### config.mk
export PLATFORM = ihp-sg13g2
export DESIGN_NAME = hlsm_sched_dp
export DESIGN_NICKNAME = d
export VERILOG_FILES = /design/src/rtl/hlsm_sched_dp_pkg.sv /design/src/rtl/hlsm_sched_dp_mul.sv /design/src/rtl/hlsm_sched_dp.sv
export SDC_FILE = /design/constraint.sdc
export NUM_CORES = 1
export LEC_CHECK = 0
export ABC_AREA = 1
export BUFFER_PORTS_ARGS = -buffer_cell sg13g2_buf_2
export CORE_ASPECT_RATIO = 1.25
export CORE_MARGIN = 20
export CORE_UTILIZATION = 30
export DETAILED_ROUTE_END_ITERATION = 10
export PLACE_DENSITY = 0.57
export SLEW_MARGIN = 0
export SYNTH_ARGS = -nofsm -noshare
export SYNTH_HDL_FRONTEND = slang
export SYNTH_SLANG_ARGS = --single-unit
### constraint.sdc
create_clock -name Clk -period 4 [get_ports Clk]
set_input_delay 0.4 -clock Clk [delete_from_list [all_inputs] [get_ports Clk]]
set_output_delay 0.4 -clock Clk [all_outputs]
set_load 0.05 [all_outputs]
### src/rtl/hlsm_sched_dp_pkg.sv
// Shared types and constants for the scheduled HLS test datapath.
// State counter encoding, phase decode and legal parameter bounds.
package hlsm_sched_dp_pkg;

  localparam int MIN_LATENCY = 3;
  localparam int MAX_LATENCY = 16;
  localparam int ST_W        = 5;

  typedef logic [ST_W-1:0] st_t;

  localparam st_t ST_WAIT = st_t'(0);
  localparam st_t S_BASE  = st_t'(1);

  typedef enum logic [2:0] {
    PH_WAIT,
    PH_S1,
    PH_S2,
    PH_S3,
    PH_PAD,
    PH_FINAL
  } phase_e;

  function automatic st_t st_final(input int lat);
    return st_t'(lat + 1);
  endfunction

  // FINAL is always above S3 since LATENCY >= 3
  function automatic phase_e st_phase(input st_t s, input st_t fin);
    phase_e p;
    p = PH_PAD;
    unique case (1'b1)
      (s == ST_WAIT):          p = PH_WAIT;
      (s == fin):              p = PH_FINAL;
      (s == S_BASE):           p = PH_S1;
      (s == st_t'(2)):         p = PH_S2;
      (s == st_t'(3)):         p = PH_S3;
      default:                 p = PH_PAD;
    endcase
    return p;
  endfunction

endpackage

### src/rtl/hlsm_sched_dp_mul.sv
// Signed truncating multiplier: keeps the DATAWIDTH LSBs of the product.
// The low half of a product is identical for signed and unsigned operands.
module hls_mul #(
  parameter int DATAWIDTH = 16
) (
  input  logic signed [DATAWIDTH-1:0] a_i,
  input  logic signed [DATAWIDTH-1:0] b_i,
  output logic signed [DATAWIDTH-1:0] y_o
);

  assign y_o = a_i * b_i;

endmodule

### src/rtl/hlsm_sched_dp.sv
// FSM-scheduled datapath: j = (a*b + c)*d, k = e*f.
// Binary state counter WAIT, S1..S_L, FINAL; Done is registered from FINAL.
module hlsm_sched_dp
  import hlsm_sched_dp_pkg::*;
#(
  parameter int DATAWIDTH = 16,
  parameter int LATENCY   = 4,
  parameter int NUM_MULT  = 2
) (
  input  logic                        Clk,
  input  logic                        Rst,
  input  logic                        Start,
  input  logic signed [DATAWIDTH-1:0] a,
  input  logic signed [DATAWIDTH-1:0] b,
  input  logic signed [DATAWIDTH-1:0] c,
  input  logic signed [DATAWIDTH-1:0] d,
  input  logic signed [DATAWIDTH-1:0] e,
  input  logic signed [DATAWIDTH-1:0] f,
  output logic                        Done,
  output logic signed [DATAWIDTH-1:0] j,
  output logic signed [DATAWIDTH-1:0] k
);

  typedef logic signed [DATAWIDTH-1:0] word_t;

  localparam st_t ST_FIN = st_final(LATENCY);

  generate
    if (LATENCY < MIN_LATENCY || LATENCY > MAX_LATENCY ||
        (NUM_MULT != 1 && NUM_MULT != 2)) begin : g_bad_cfg
      $error("hlsm_sched_dp: illegal LATENCY or NUM_MULT");
    end
  endgenerate

  st_t    st_q, st_d;
  phase_e ph;
  logic   accept;

  word_t a_q, b_q, c_q, d_q, e_q, f_q;
  word_t h_q, i_q, j_q, k_q;
  logic  done_q;

  word_t m0_a, m0_b, m0_y, m1_y;
  logic  k_we;

  assign ph     = st_phase(st_q, ST_FIN);
  assign accept = (ph == PH_WAIT) && Start;

  always_ff @(posedge Clk or posedge Rst) begin
    if (Rst) begin
      st_q <= ST_WAIT;
    end else begin
      st_q <= st_d;
    end
  end

  always_comb begin
    st_d = st_q;
    unique case (ph)
      PH_WAIT:  if (Start) st_d = S_BASE;
      PH_FINAL: st_d = ST_WAIT;
      default:  st_d = st_q + st_t'(1);
    endcase
  end

  // Multiplier 0 serves a*b in S1 and i*d in S3; when it is the
  // only one, it also serves e*f in the otherwise free S2 slot.
  always_comb begin
    m0_a = a_q;
    m0_b = b_q;
    unique case (1'b1)
      (ph == PH_S3): begin
        m0_a = i_q;
        m0_b = d_q;
      end
      (NUM_MULT == 1 && ph == PH_S2): begin
        m0_a = e_q;
        m0_b = f_q;
      end
      default: ;
    endcase
  end

  hls_mul #(.DATAWIDTH(DATAWIDTH)) u_mul0 (
    .a_i (m0_a),
    .b_i (m0_b),
    .y_o (m0_y)
  );

  generate
    if (NUM_MULT == 2) begin : g_two_mul
      hls_mul #(.DATAWIDTH(DATAWIDTH)) u_mul1 (
        .a_i (e_q),
        .b_i (f_q),
        .y_o (m1_y)
      );
      assign k_we = (ph == PH_S1);
    end else begin : g_one_mul
      assign m1_y = m0_y;
      assign k_we = (ph == PH_S2);
    end
  endgenerate

  always_ff @(posedge Clk or posedge Rst) begin
    if (Rst) begin
      a_q    <= '0;
      b_q    <= '0;
      c_q    <= '0;
      d_q    <= '0;
      e_q    <= '0;
      f_q    <= '0;
      h_q    <= '0;
      i_q    <= '0;
      j_q    <= '0;
      k_q    <= '0;
      done_q <= 1'b0;
    end else begin
      if (accept) begin
        a_q <= a;
        b_q <= b;
        c_q <= c;
        d_q <= d;
        e_q <= e;
        f_q <= f;
      end
      if (ph == PH_S1) h_q <= m0_y;
      if (ph == PH_S2) i_q <= h_q + c_q;
      if (ph == PH_S3) j_q <= m0_y;
      if (k_we)        k_q <= m1_y;
      done_q <= (ph == PH_FINAL);
    end
  end

  assign Done = done_q;
  assign j    = j_q;
  assign k    = k_q;

endmodule

Word-level counts from Yosys, hierarchy flattened

Cells that the tools add are included.

Eq/ne operators: 9
Add/subtract/negate cells: 2
Multipliers: 2
Muxes and demuxes: 5
Reductions and logical operators: 3

Operator list:

| cell                                                             | count |
|---|---|
| 16-bit by 16-bit multiplier with 16-bit output                   | 2 |
| 16-bit two-way mux                                               | 2 |
| 16-bit adder                                                     | 1 |
| 3-bit case mux with 5 select lines                               | 1 |
| 5-bit by 2-bit == test with 1-bit output (second input constant) | 2 |
| 5-bit case mux with 2 select lines                               | 1 |
| 3-bit by 2-bit == test with 1-bit output (second input constant) | 2 |
| 5-bit by 1-bit adder with 5-bit output (second input constant)   | 1 |
| 5-bit by 1-bit == test with 1-bit output (second input constant) | 1 |
| 5-bit by 3-bit == test with 1-bit output (second input constant) | 1 |
| 5-bit zero test                                                  | 1 |
| 5-bit two-way mux                                                | 1 |
| 3-bit by 1-bit == test with 1-bit output (second input constant) | 1 |
| 3-bit == test (second input constant)                            | 1 |
| 3-bit zero test                                                  | 1 |
| 2-bit inequality test (second input constant)                    | 1 |
| 1-bit logical AND                                                | 1 |

Word-level logic and storage cells: 33
Output and inout bits: 33
Bits in registers: 166

Longest topological paths before layout

Gate-level depths: netlist of run 1.

Depth after elaboration: 5
Mapped depth: 43
Depth with buffers taken out: 40

Cells and area by module

From an unflattened synthesis of run 1, not the netlist that was laid out.

Cell total of the unflattened synthesis: 2470
Area total of the unflattened synthesis: 30957.0 um^2

Modules (own cells, without submodules):

| module        | cells each | times used | seq. area each (um^2) | area each (um^2) |
|---|---|---|---|---|
| hls_mul       | 907        | 2          | 0.0                   | 8908.6 |
| hlsm_sched_dp | 656        | 1          | 8132.1                | 13139.9 |

Worst setup path before layout of run 1

OpenSTA, ideal clock, no wires.

Path type: flip-flop to flip-flop
From: reg st_q[1]
To: reg h_q[15]
Slack: 0.771 ns
Stages on the path, launching flop included: 32
Clock period less this slack: 3.229 ns
Arrival: 3.110 ns
Buffers on the path: 9
Cells stage by stage: dfrbpq_1 > buf_8 > nand2_2 > inv_4 > nand3_1 > buf_4 > buf_16 > buf_16 > buf_16 > buf_8 > buf_8 > buf_2 > a21o_1 > buf_2 > nor2_1 > xnor2_1 > xor2_1 > xor2_1 > xor2_1 > xor2_1 > xor2_1 > xor2_1 > xor2_1 > xor2_1 > xnor2_1 > nand2b_1 > and2_1 > nand2_2 > nand2_1 > nand2_2 > nand3_1 > nand2_2

Word-level cells in the longest chain between the ends: 5

RTL lines:

| what                                                             | line                    | text |
|---|---|---|
| start: declaration                                               | hlsm_sched_dp.sv:35     | `st_t st_q, st_d;` |
| start signal: assignment                                         | hlsm_sched_dp.sv:53     | `st_q <= st_d;` |
| 5-bit by 2-bit == test with 1-bit output (tied with other cells) | hlsm_sched_dp_pkg.sv:36 | `(s == st_t'(3)): p = PH_S3;` |
| 3-bit case mux with 5 select lines (*)                           | hlsm_sched_dp_pkg.sv:31 | `unique case (1'b1)` |
| 3-bit by 2-bit == test with 1-bit output                         | hlsm_sched_dp.sv:72     | `(ph == PH_S3): begin` |
| 16-bit two-way mux                                               | hlsm_sched_dp.sv:71     | `unique case (1'b1)` |
| 16-bit by 16-bit multiplier with 16-bit output                   | hlsm_sched_dp_mul.sv:11 | `assign y_o = a_i * b_i;` |
| end signal: assignment                                           | hlsm_sched_dp.sv:126    | `if (ph == PH_S1) h_q <= m0_y;` |
| end: declaration                                                 | hlsm_sched_dp.sv:40     | `word_t h_q, i_q, j_q, k_q;` |

Every way passes the cells marked *; elsewhere a longest branch is shown, timed or not.
A chain may end at the register's enable or synchronous reset.

Worst setup path after layout of run 1

From: reg st_q[1]
To: reg j_q[15] (netlist: j[15])

Word-level cells in the longest chain between the ends: 5

RTL lines:

| what                                                             | line                                      | text |
|---|---|---|
| 5-bit by 2-bit == test with 1-bit output (tied with other cells) | hlsm_sched_dp_pkg.sv:36                   |  |
| 3-bit case mux with 5 select lines (*)                           | hlsm_sched_dp_pkg.sv:31                   |  |
| 3-bit by 2-bit == test with 1-bit output (*)                     | hlsm_sched_dp.sv:72, hlsm_sched_dp.sv:128 |  |
| 16-bit two-way mux                                               | hlsm_sched_dp.sv:71                       |  |
| 16-bit by 16-bit multiplier with 16-bit output                   | hlsm_sched_dp_mul.sv:11                   |  |
| end signal: assignment                                           | hlsm_sched_dp.sv:128                      | `if (ph == PH_S3) j_q <= m0_y;` |
| end: declaration                                                 | hlsm_sched_dp.sv:40                       |  |

Marked as above.

==> flow_metrics.env, run 1 <==
export IMPL_clk_latency_ps=310
export IMPL_io_pins=132
export IMPL_row_count=92
export IMPL_grt_max_degree=17
export IMPL_clockRootBuffer="buf_16"
export IMPL_hold_path_class="input pin to register"
export IMPL_critical_path_max_fanout=8
export IMPL_overflow=0
export IMPL_cp_common_cell="xor2_1"
export IMPL_vias=14800
export IMPL_fin_crit_sh_pct=93.9
export IMPL_syn_mean_instance_area_um2=12.6
export IMPL_netlist_instances=2354
export IMPL_synth_nets=2453
export IMPL_synth_main_ff_cell="dfrbpq_1"
export IMPL_wire_per_inst_um=25.6
export IMPL_clk_pin_slew_ps=20
export IMPL_drt_pass1_iterations=4
export IMPL_htree_levels=5
export IMPL_dieHeight_um=391
export IMPL_cts_buffer_depth=3
export IMPL_placeableCoreArea_mm2=0.0975
export IMPL_hold_buffers=0
export IMPL_yosysSeqAreaShare_pct=27.5
export IMPL_finalSetupViolCount=0
export IMPL_tns_ps=0
export IMPL_cp_end_kind="register"
export IMPL_status="finished with violations"
export IMPL_synth_area_mm2=0.0295
export IMPL_synth_cell_types=32
export IMPL_drive_gt1_share_pct=11.1
export IMPL_hpwl_mm=55.7
export IMPL_via_per_inst=5.74
export IMPL_maxCapViolations=0
export IMPL_cp_slowest_cell="dfrbpq_1"
export IMPL_port_buffers=131
export IMPL_slew_violations=0
export IMPL_grt_pass1_vias=14600
export IMPL_fin_crit_ps=3760
export IMPL_track_usage_pct=6.90
export IMPL_numCtsBuffers=49
export IMPL_area_delta_synth_final_pct=11.1
export IMPL_start_kind="register"
export IMPL_fmax_mhz=266
export IMPL_ant_nets=0
export IMPL_antenna_found_initial=0
export IMPL_wl_mm=65.9
export IMPL_grt_pass1_wl_mm=99.6
export IMPL_arrival_ps=3940
export IMPL_fillCellCount=6570
export IMPL_taps=0
export IMPL_violations="fanout limit"
export IMPL_cp_slowest_stage_delay_ps=220
export IMPL_antenna_cells=0
export IMPL_path_class="register to register"
export IMPL_hold_violations=0
export IMPL_drc=0
export IMPL_finClkSkew_ps=18.2
export IMPL_ys_warn_count=1
export IMPL_rsz0062_at_grt="false"
export IMPL_cts_tree="done"
export IMPL_die_w_um=321
export IMPL_drt_initial_drc_count=708
export IMPL_die_area_mm2=0.125
export IMPL_ys_seq_elements=166
export IMPL_worst_pin_slew_ps=401
export IMPL_globalplace_congestion=0.524
export IMPL_nets=2668
export IMPL_fanout_violations=1
export IMPL_cp_data_required_time_ps=4180
export IMPL_initial_core_util_pct=30.3
export IMPL_relSlewSlack_pct=84.0
export IMPL_clock_sinks=166
cell type report:
class	count	area [µm²]	share of cell area, %
Inverter	219	1230	3.74
Sequential cell	166	8130	24.8
Timing Repair Buffer	280	2360	7.18
Clock buffer	49	2220	6.77
Multi-Input combinational cell	1853	18800	57.4
Clock inverter	6	32.7	0.0995
worst paths after layout:
path / cells past startpoint / end / slack, ps / start
min in group asynchronous: 2 / b_q[10]$_DFFE_PP0P_ / 540 / Rst
min: 3 / a_q[5]$_DFFE_PP0P_ / 270 / a[5]
max reg2reg: 27 / j[15]$_DFFE_PP0P_ / 240 / st_q[1]$_DFFE_PP0P_
max: 27 / j[15]$_DFFE_PP0P_ / 240 / st_q[1]$_DFFE_PP0P_
max in group asynchronous: 6 / j[1]$_DFFE_PP0P_ / 2430 / Rst
min reg2reg: 2 / k[1]$_DFFE_PP0P_ / 290 / k[1]$_DFFE_PP0P_
per-stage QoR:
stage          std cells  area (µm²)  hold WS, ps  setup slack (ps)  util [%]
4_1_cts             2547       32500          197              87.2      33.4
3_5_place_dp        2492       30300          285              95.4      31.1
3_3_place_gp        2492       30300          275               152      31.1
5_1_grt             2573       32800          206              7.47      33.7
6_report            2573       32800          274               244      33.7
2_1_floorplan       2354       29500          263               569         -
metal layers:
layer / vias to the layer above / routed length, µm / GRT usage, % / part of all wire [%]
Metal4: 10 / 2630 / 0.227 / 4.0
Metal2: 6529 / 34700 / 17.1 / 53
Metal1: 7887 / - / - / -
Metal3: 348 / 28300 / 10.9 / 43
Metal5: - / 237 / 0.0820 / 0.36
flip-flops by register name, summed over array words and instances (netlist names):
name,count
h_q,16
d_q,16
j,16
a_q,16
f_q,16
c_q,16
Done,1
st_q,5
i_q,16
b_q,16
e_q,16
k,16
critical path: cells and delay by family (launching register included):
family	cells	cell delay, ps
AO/OA/AOI/OAI	1	170
XOR/XNOR	11	1720
buffers and inverters	6	640
flip-flops	1	220
AND/OR/NAND/NOR	9	900
cells in the mapped netlist, drive strengths merged (32+ instances only):
cell type	number	area, µm²
mux2	74	1340
inv	219	1230
and2	32	290
nand2	458	3440
a21oi	213	1980
nor2	302	2240
xor2	180	2610
nand3	104	943
nor2b	65	593
xnor2	248	3600
o21ai	57	517
dfrbpq	166	8130
buf	115	1360
nand2b	60	566
cell usage in the layout (no fill, tap or decap), drive strengths merged, types with 65 or more instances in the layout:
cell type,instances
a21oi,213
buf,329
nand2,458
xor2,180
mux2,74
nand3,104
nor2,302
xnor2,248
inv,225
nor2b,65
dfrbpq,166
what timing repair did:
action / CTS / global route
resized for setup: 0 / 19
setup endpoints to repair: 0 / 6
setup buffers: 0 / 26
logic make-up (layout without fill, tap and decap cells):
group / after synthesis / count (layout) / synth area share [%]
flops: 166 / 166 / 27.5
simple gates: 1047 / 1047 / 28.2
mux: 74 / 74 / 4.54
xor+xnor: 428 / 428 / 21.0
compound gates: 304 / 304 / 9.87
buf+inv: 335 / 554 / 8.82
Power of run 1 is left out: the tool's default activity adds up to more than one toggle a clock period on the data nets, which glitch-free logic cannot reach.
==> run 2: changes to the inputs <==
Settings changed: SETUP_SLACK_MARGIN set to 0.4.
Clock period 4 ns to 3.7 ns, I/O delays scaled along.
==> run 2 against run 1 <==
  * Global-route usage rose by 0.61 points
  * Clock skew grew 3.4 ps
  * Design area is 11% higher
  * The run still ends with fanout limit unresolved
  * Hold slack worse by 33 ps
  * Count of clock-buffer cells in the layout unchanged
  * Cell count up 15%
  * Critical endpoint is now h_q[15]$_DFFE_PP0P_
  * Die area did not move
==> flow_metrics.env, run 2 (synthesis gave the netlist of run 1 again) <==
export IMPL_clk_pin_slew_ps=20
export IMPL_cts_buffer_depth=3
export IMPL_area_delta_synth_final_pct=23.7
export IMPL_r2r_cells=32
export IMPL_grt_pass1_vias=16100
export IMPL_clk_latency_ps=310
export IMPL_arrival_ps=3770
export IMPL_layout_commonest_cell="buf_1"
export IMPL_hold_violations=0
export IMPL_numCtsBuffers=49
export IMPL_port_buffers=131
export IMPL_placeableCoreArea_mm2=0.0975
export IMPL_via_per_inst=5.61
export IMPL_grt_pass1_wl_mm=109
export IMPL_cp_data_required_time_ps=3870
export IMPL_r2r_start="st_q[0]$_DFFE_PP0P_"
export IMPL_cp_slowest_cell="xor2_1"
export IMPL_relSlewSlack_pct=84.5
export IMPL_top_layer="Metal4"
export IMPL_dr_wl_metal4_mm=4.26
export IMPL_r2r_end="h_q[15]$_DFFE_PP0P_"
export IMPL_maxCapViolations=0
export IMPL_drt_pass1_iterations=5
export IMPL_row_count=92
export IMPL_drt_initial_drc_count=909
export IMPL_start_kind="register"
export IMPL_place_inst=2542
export IMPL_tns_ps=0
export IMPL_overflow=0
export IMPL_violations="fanout limit"
export IMPL_fin_crit_ps=3600
export IMPL_globalplace_congestion=0.525
export IMPL_dieHeight_um=391
export IMPL_io_pins=132
export IMPL_critical_path_max_fanout=8
export IMPL_wl_metal2_mm=38.3
export IMPL_htree_levels=5
export IMPL_clockRootBuffer="buf_16"
export IMPL_fmax_mhz=278
export IMPL_wl_mm=72.9
export IMPL_min_from="a[6]"
export IMPL_die_area_mm2=0.125
export IMPL_hold_buffers=0
export IMPL_metal3_wirelength_mm=30.3
export IMPL_cp_end_kind="register"
export IMPL_antenna_found_initial=0
export IMPL_min_to="a_q[6]$_DFFE_PP0P_"
export IMPL_track_usage_pct=7.51
export IMPL_min_path_cells=3
export IMPL_antenna_cells=0
export IMPL_initial_core_util_pct=30.3
export IMPL_path_class="register to register"
export IMPL_final_cell_mix="buf_1, nand2_1, nor2_1, xnor2_1, inv_1"
export IMPL_cts_tree="done"
export IMPL_finalSetupViolCount=0
export IMPL_rsz0062_at_grt="true"
export IMPL_hpwl_mm=56.9
export IMPL_fin_cells=2970
export IMPL_reg2reg_slack_ps=100
export IMPL_drive_gt1_share_pct=15.0
export IMPL_taps=0
export IMPL_hold_path_class="input pin to register"
export IMPL_die_w_um=321
export IMPL_worst_pin_slew_ps=390
export IMPL_grt_max_degree=17
export IMPL_slew_violations=0
export IMPL_wire_per_inst_um=24.5
export IMPL_fanout_violations=1
export IMPL_drc=0
export IMPL_vias=16700
export IMPL_cp_common_cell="buf_1"
export IMPL_fin_crit_sh_pct=97.2
export IMPL_clock_sinks=166
export IMPL_ant_nets=0
export IMPL_nets=3065
export IMPL_finClkSkew_ps=21.6
export IMPL_utilization_pct=37.5
export IMPL_fin_hold_ws_ps=241
export IMPL_cp_slowest_stage_delay_ps=220
export IMPL_status="finished with violations"
-- run 2: cell types whose count changed in the layout (fill, tap and decap cells not counted), sizes merged --
cell  before  now
buf      329  726
-- run 2: per-stage QoR --
step / setup WS [ps] / area [µm²]
floorplan: 471 / 29600
global placement: -62.1 / 30700
detailed placement: -116 / 30700
CTS: 273 / 35600
global route: -163 / 36500
finish: 104 / 36500
-- run 2: how the worst max path moves through the flow --
stage	from	to	slack [ps]
CTS	st_q[0]$_DFFE_PP0P_	j[15]$_DFFE_PP0P_	270
global route	st_q[0]$_DFFE_PP0P_	j[15]$_DFFE_PP0P_	-160
floorplan	st_q[1]$_DFFE_PP0P_	h_q[15]$_DFFE_PP0P_	470
detailed placement	st_q[2]$_DFFE_PP0P_	j[14]$_DFFE_PP0P_	-120
global placement	st_q[2]$_DFFE_PP0P_	j[14]$_DFFE_PP0P_	-60
finish	st_q[0]$_DFFE_PP0P_	h_q[15]$_DFFE_PP0P_	100
-- run 2: layer usage --
| metal | track usage [%] | vias to the layer above |
|---|---|---|
| Metal2 | 18.9 | 7438 |
| Metal4 | 0.450 | 0 |
| Metal3 | 11.5 | 539 |
| Metal1 | - | 8678 |
| Metal5 | 0 | - |
-- run 2: area by class of cell --
type	instances	area (µm²)
fillers	6385	60900
multi-input cells	1853	19200
flip-flops and latches	166	8150
repair buffers	677	5690
clock buffers	49	2220
inverters	219	1240
clock inverters	6	32.7
-- run 2: repair_timing --
action                     CTS  global route
hold endpoints to repair     0             0
pin swaps                  125           143
gates resized for setup    102            79
cloned                       0             0
setup endpoints to repair   17            21
setup buffers              299            74
-- run 2: worst max-delay path: cells and delay by family, from the launching register on --
family          cells  cell delay, ps
flops               1             190
compound gates      2             230
simple gates        6             450
buf+inv            16            1260
xor+xnor            8            1310
Power of run 2 is left out for the same reason.
==> run 3: changes to the inputs <==
Settings changed: CORE_ASPECT_RATIO 1.25 to 0.6, CTS_BUF_LIST set to sg13g2_buf_8.
==> run 3 against run 2 <==
  * Critical path depth up 21
  * Die area up 0.53%
  * Register-to-register slack worse by 450 ps
  * Utilization down 0.82 points
  * Setup slack worse by 450 ps
  * Hold slack worse by 25 ps
  * Non-clock buffer count down 10
  * Sequential share of layout area up 0.77 points
  * Cell count down 0.34%
  * Design area down 3.3%
  * Via count down 1.6%
  * The flow finishes with violations (fanout limit, setup timing)
==> flow_metrics.env, run 3 (synthesis gave the netlist of run 1 again) <==
export IMPL_status="finished with violations"
export IMPL_violations="fanout limit, setup timing"
export IMPL_wl_mm=77.2
export IMPL_worst_pin_slew_ps=600
export IMPL_min_path_cells=3
export IMPL_hold_path_class="input pin to register"
export IMPL_placeableCoreArea_mm2=0.0964
export IMPL_fillCellCount=6323
export IMPL_overflow=0
export IMPL_maxCapViolations=0
export IMPL_cp_slowest_stage_delay_ps=200
export IMPL_io_pins=132
export IMPL_hold_violations=0
export IMPL_relSlewSlack_pct=76.1
export IMPL_cp_common_cell="buf_1"
export IMPL_r2r_start="st_q[1]$_DFFE_PP0P_"
export IMPL_globalplace_congestion=0.489
export IMPL_reg2reg_slack_ps=-340
export IMPL_port_buffers=131
export IMPL_arrival_ps=4240
export IMPL_dpl_cell_area_mm2=0.0307
export IMPL_fin_hold_ws_ps=217
export IMPL_cts_buffer_depth=3
export IMPL_rsz0062_at_grt="true"
export IMPL_row_count=63
export IMPL_taps=0
export IMPL_grt_pass1_vias=17000
export IMPL_grt_max_degree=17
export IMPL_fmax_mhz=247
export IMPL_fin_crit_ps=4040
export IMPL_layout_commonest_cell="buf_1"
export IMPL_nets=3055
export IMPL_path_class="register to register"
export IMPL_cp_end_kind="register"
export IMPL_htree_levels=5
export IMPL_grt_pass1_wl_mm=115
export IMPL_die_area_mm2=0.126
export IMPL_antenna_cells=0
export IMPL_slew_violations=0
export IMPL_via_per_inst=5.54
export IMPL_cp_data_required_time_ps=3900
export IMPL_drc=0
export IMPL_critical_path_max_fanout=2
export IMPL_clk_latency_ps=330
export IMPL_dieHeight_um=283
export IMPL_fin_ws_ps=-342
export IMPL_track_usage_pct=7.80
export IMPL_hold_buffers=0
export IMPL_r2r_end="st_q[4]$_DFFE_PP0P_"
export IMPL_wire_per_inst_um=26.1
export IMPL_drive_gt1_share_pct=15.0
export IMPL_final_cell_mix="buf_1, nand2_1, nor2_1, xnor2_1, inv_1"
export IMPL_clock_sinks=166
export IMPL_antenna_found_initial=0
export IMPL_cts_tree="done"
export IMPL_min_from="c[8]"
export IMPL_vias=16400
export IMPL_clockRootBuffer="buf_8"
export IMPL_fin_crit_sh_pct=109
export IMPL_finClkSkew_ps=9.39
export IMPL_multi_input_area_mm2=0.0192
export IMPL_die_w_um=445
export IMPL_clk_pin_slew_ps=30
export IMPL_cp_slowest_cell="dfrbpq_2"
export IMPL_ant_nets=0
export IMPL_initial_core_util_pct=30.7
export IMPL_r2r_cells=53
export IMPL_numCtsBuffers=49
export IMPL_finalSetupViolCount=11
export IMPL_seqCellArea_mm2=0.00816
export IMPL_drt_initial_drc_count=747
export IMPL_hpwl_mm=59.2
export IMPL_area_delta_synth_final_pct=19.6
export IMPL_fanout_violations=1
export IMPL_min_to="c_q[8]$_DFFE_PP0P_"
export IMPL_start_kind="register"
export IMPL_finish_instance_area_mm2=0.0353
export IMPL_drt_pass1_iterations=4
run 3: changes by cell type in the layout (fill, tap and decap cells not counted), sizes merged:
cell	delta
buf	-10
run 3: stage by stage:
stage	std cells	utilization (%)	TNS (ps)	worst slack [ps]
floorplan	2354	-	0	471
detailed placement	2541	31.8	-199	-51.2
finish	2960	36.7	-1370	-342
global route	2960	36.7	-5170	-473
global placement	2541	31.8	-159	-70.6
CTS	2908	36.1	0	231
run 3: worst max-delay path by stage:
stage	start	to	slack, ps	cells past startpoint
final	st_q[1]$_DFFE_PP0P_	st_q[4]$_DFFE_PP0P_	-340	53
after global placement	st_q[1]$_DFFE_PP0P_	h_q[15]$_DFFE_PP0P_	-70	28
after detailed placement	f_q[2]$_DFFE_PP0P_	k[15]$_DFFE_PP0P_	-50	28
after CTS	f_q[5]$_DFFE_PP0P_	k[7]$_DFFE_PP0P_	230	37
after global routing	st_q[1]$_DFFE_PP0P_	st_q[4]$_DFFE_PP0P_	-470	53
after floorplan	st_q[1]$_DFFE_PP0P_	h_q[15]$_DFFE_PP0P_	470	31
run 3: layout make-up:
cell class / instances / share of cell area [%]
clock buffer: 49 / 3.27
timing repair buffer: 667 / 15.8
inverter: 219 / 3.53
sequential: 166 / 23.1
multi-input combinational: 1853 / 54.3
clock inverter: 6 / 0.0924
run 3: repair_timing:
| action | 4_1_cts | 5_1_grt |
|---|---|---|
| pin swaps | 124 | 73 |
| setup endpoints to repair | 18 | 28 |
| resized for setup | 124 | 65 |
| setup buffers | 312 | 52 |
run 3: layer usage:
| metal | wire length (µm) | global-route usage (%) |
|---|---|---|
| Metal5 | 254 | 0.0782 |
| Metal4 | 2190 | 0.208 |
| Metal3 | 39200 | 15.1 |
| Metal2 | 35600 | 15.9 |
run 3: critical path: cells and delay by family (launching register included):
kind                   cells  cell delay, ps
AND/OR/NAND/NOR            2             170
XOR/XNOR                   1             130
flip-flops                 1             200
buffers and inverters     50            3400
Power of run 3 is left out for the same reason.
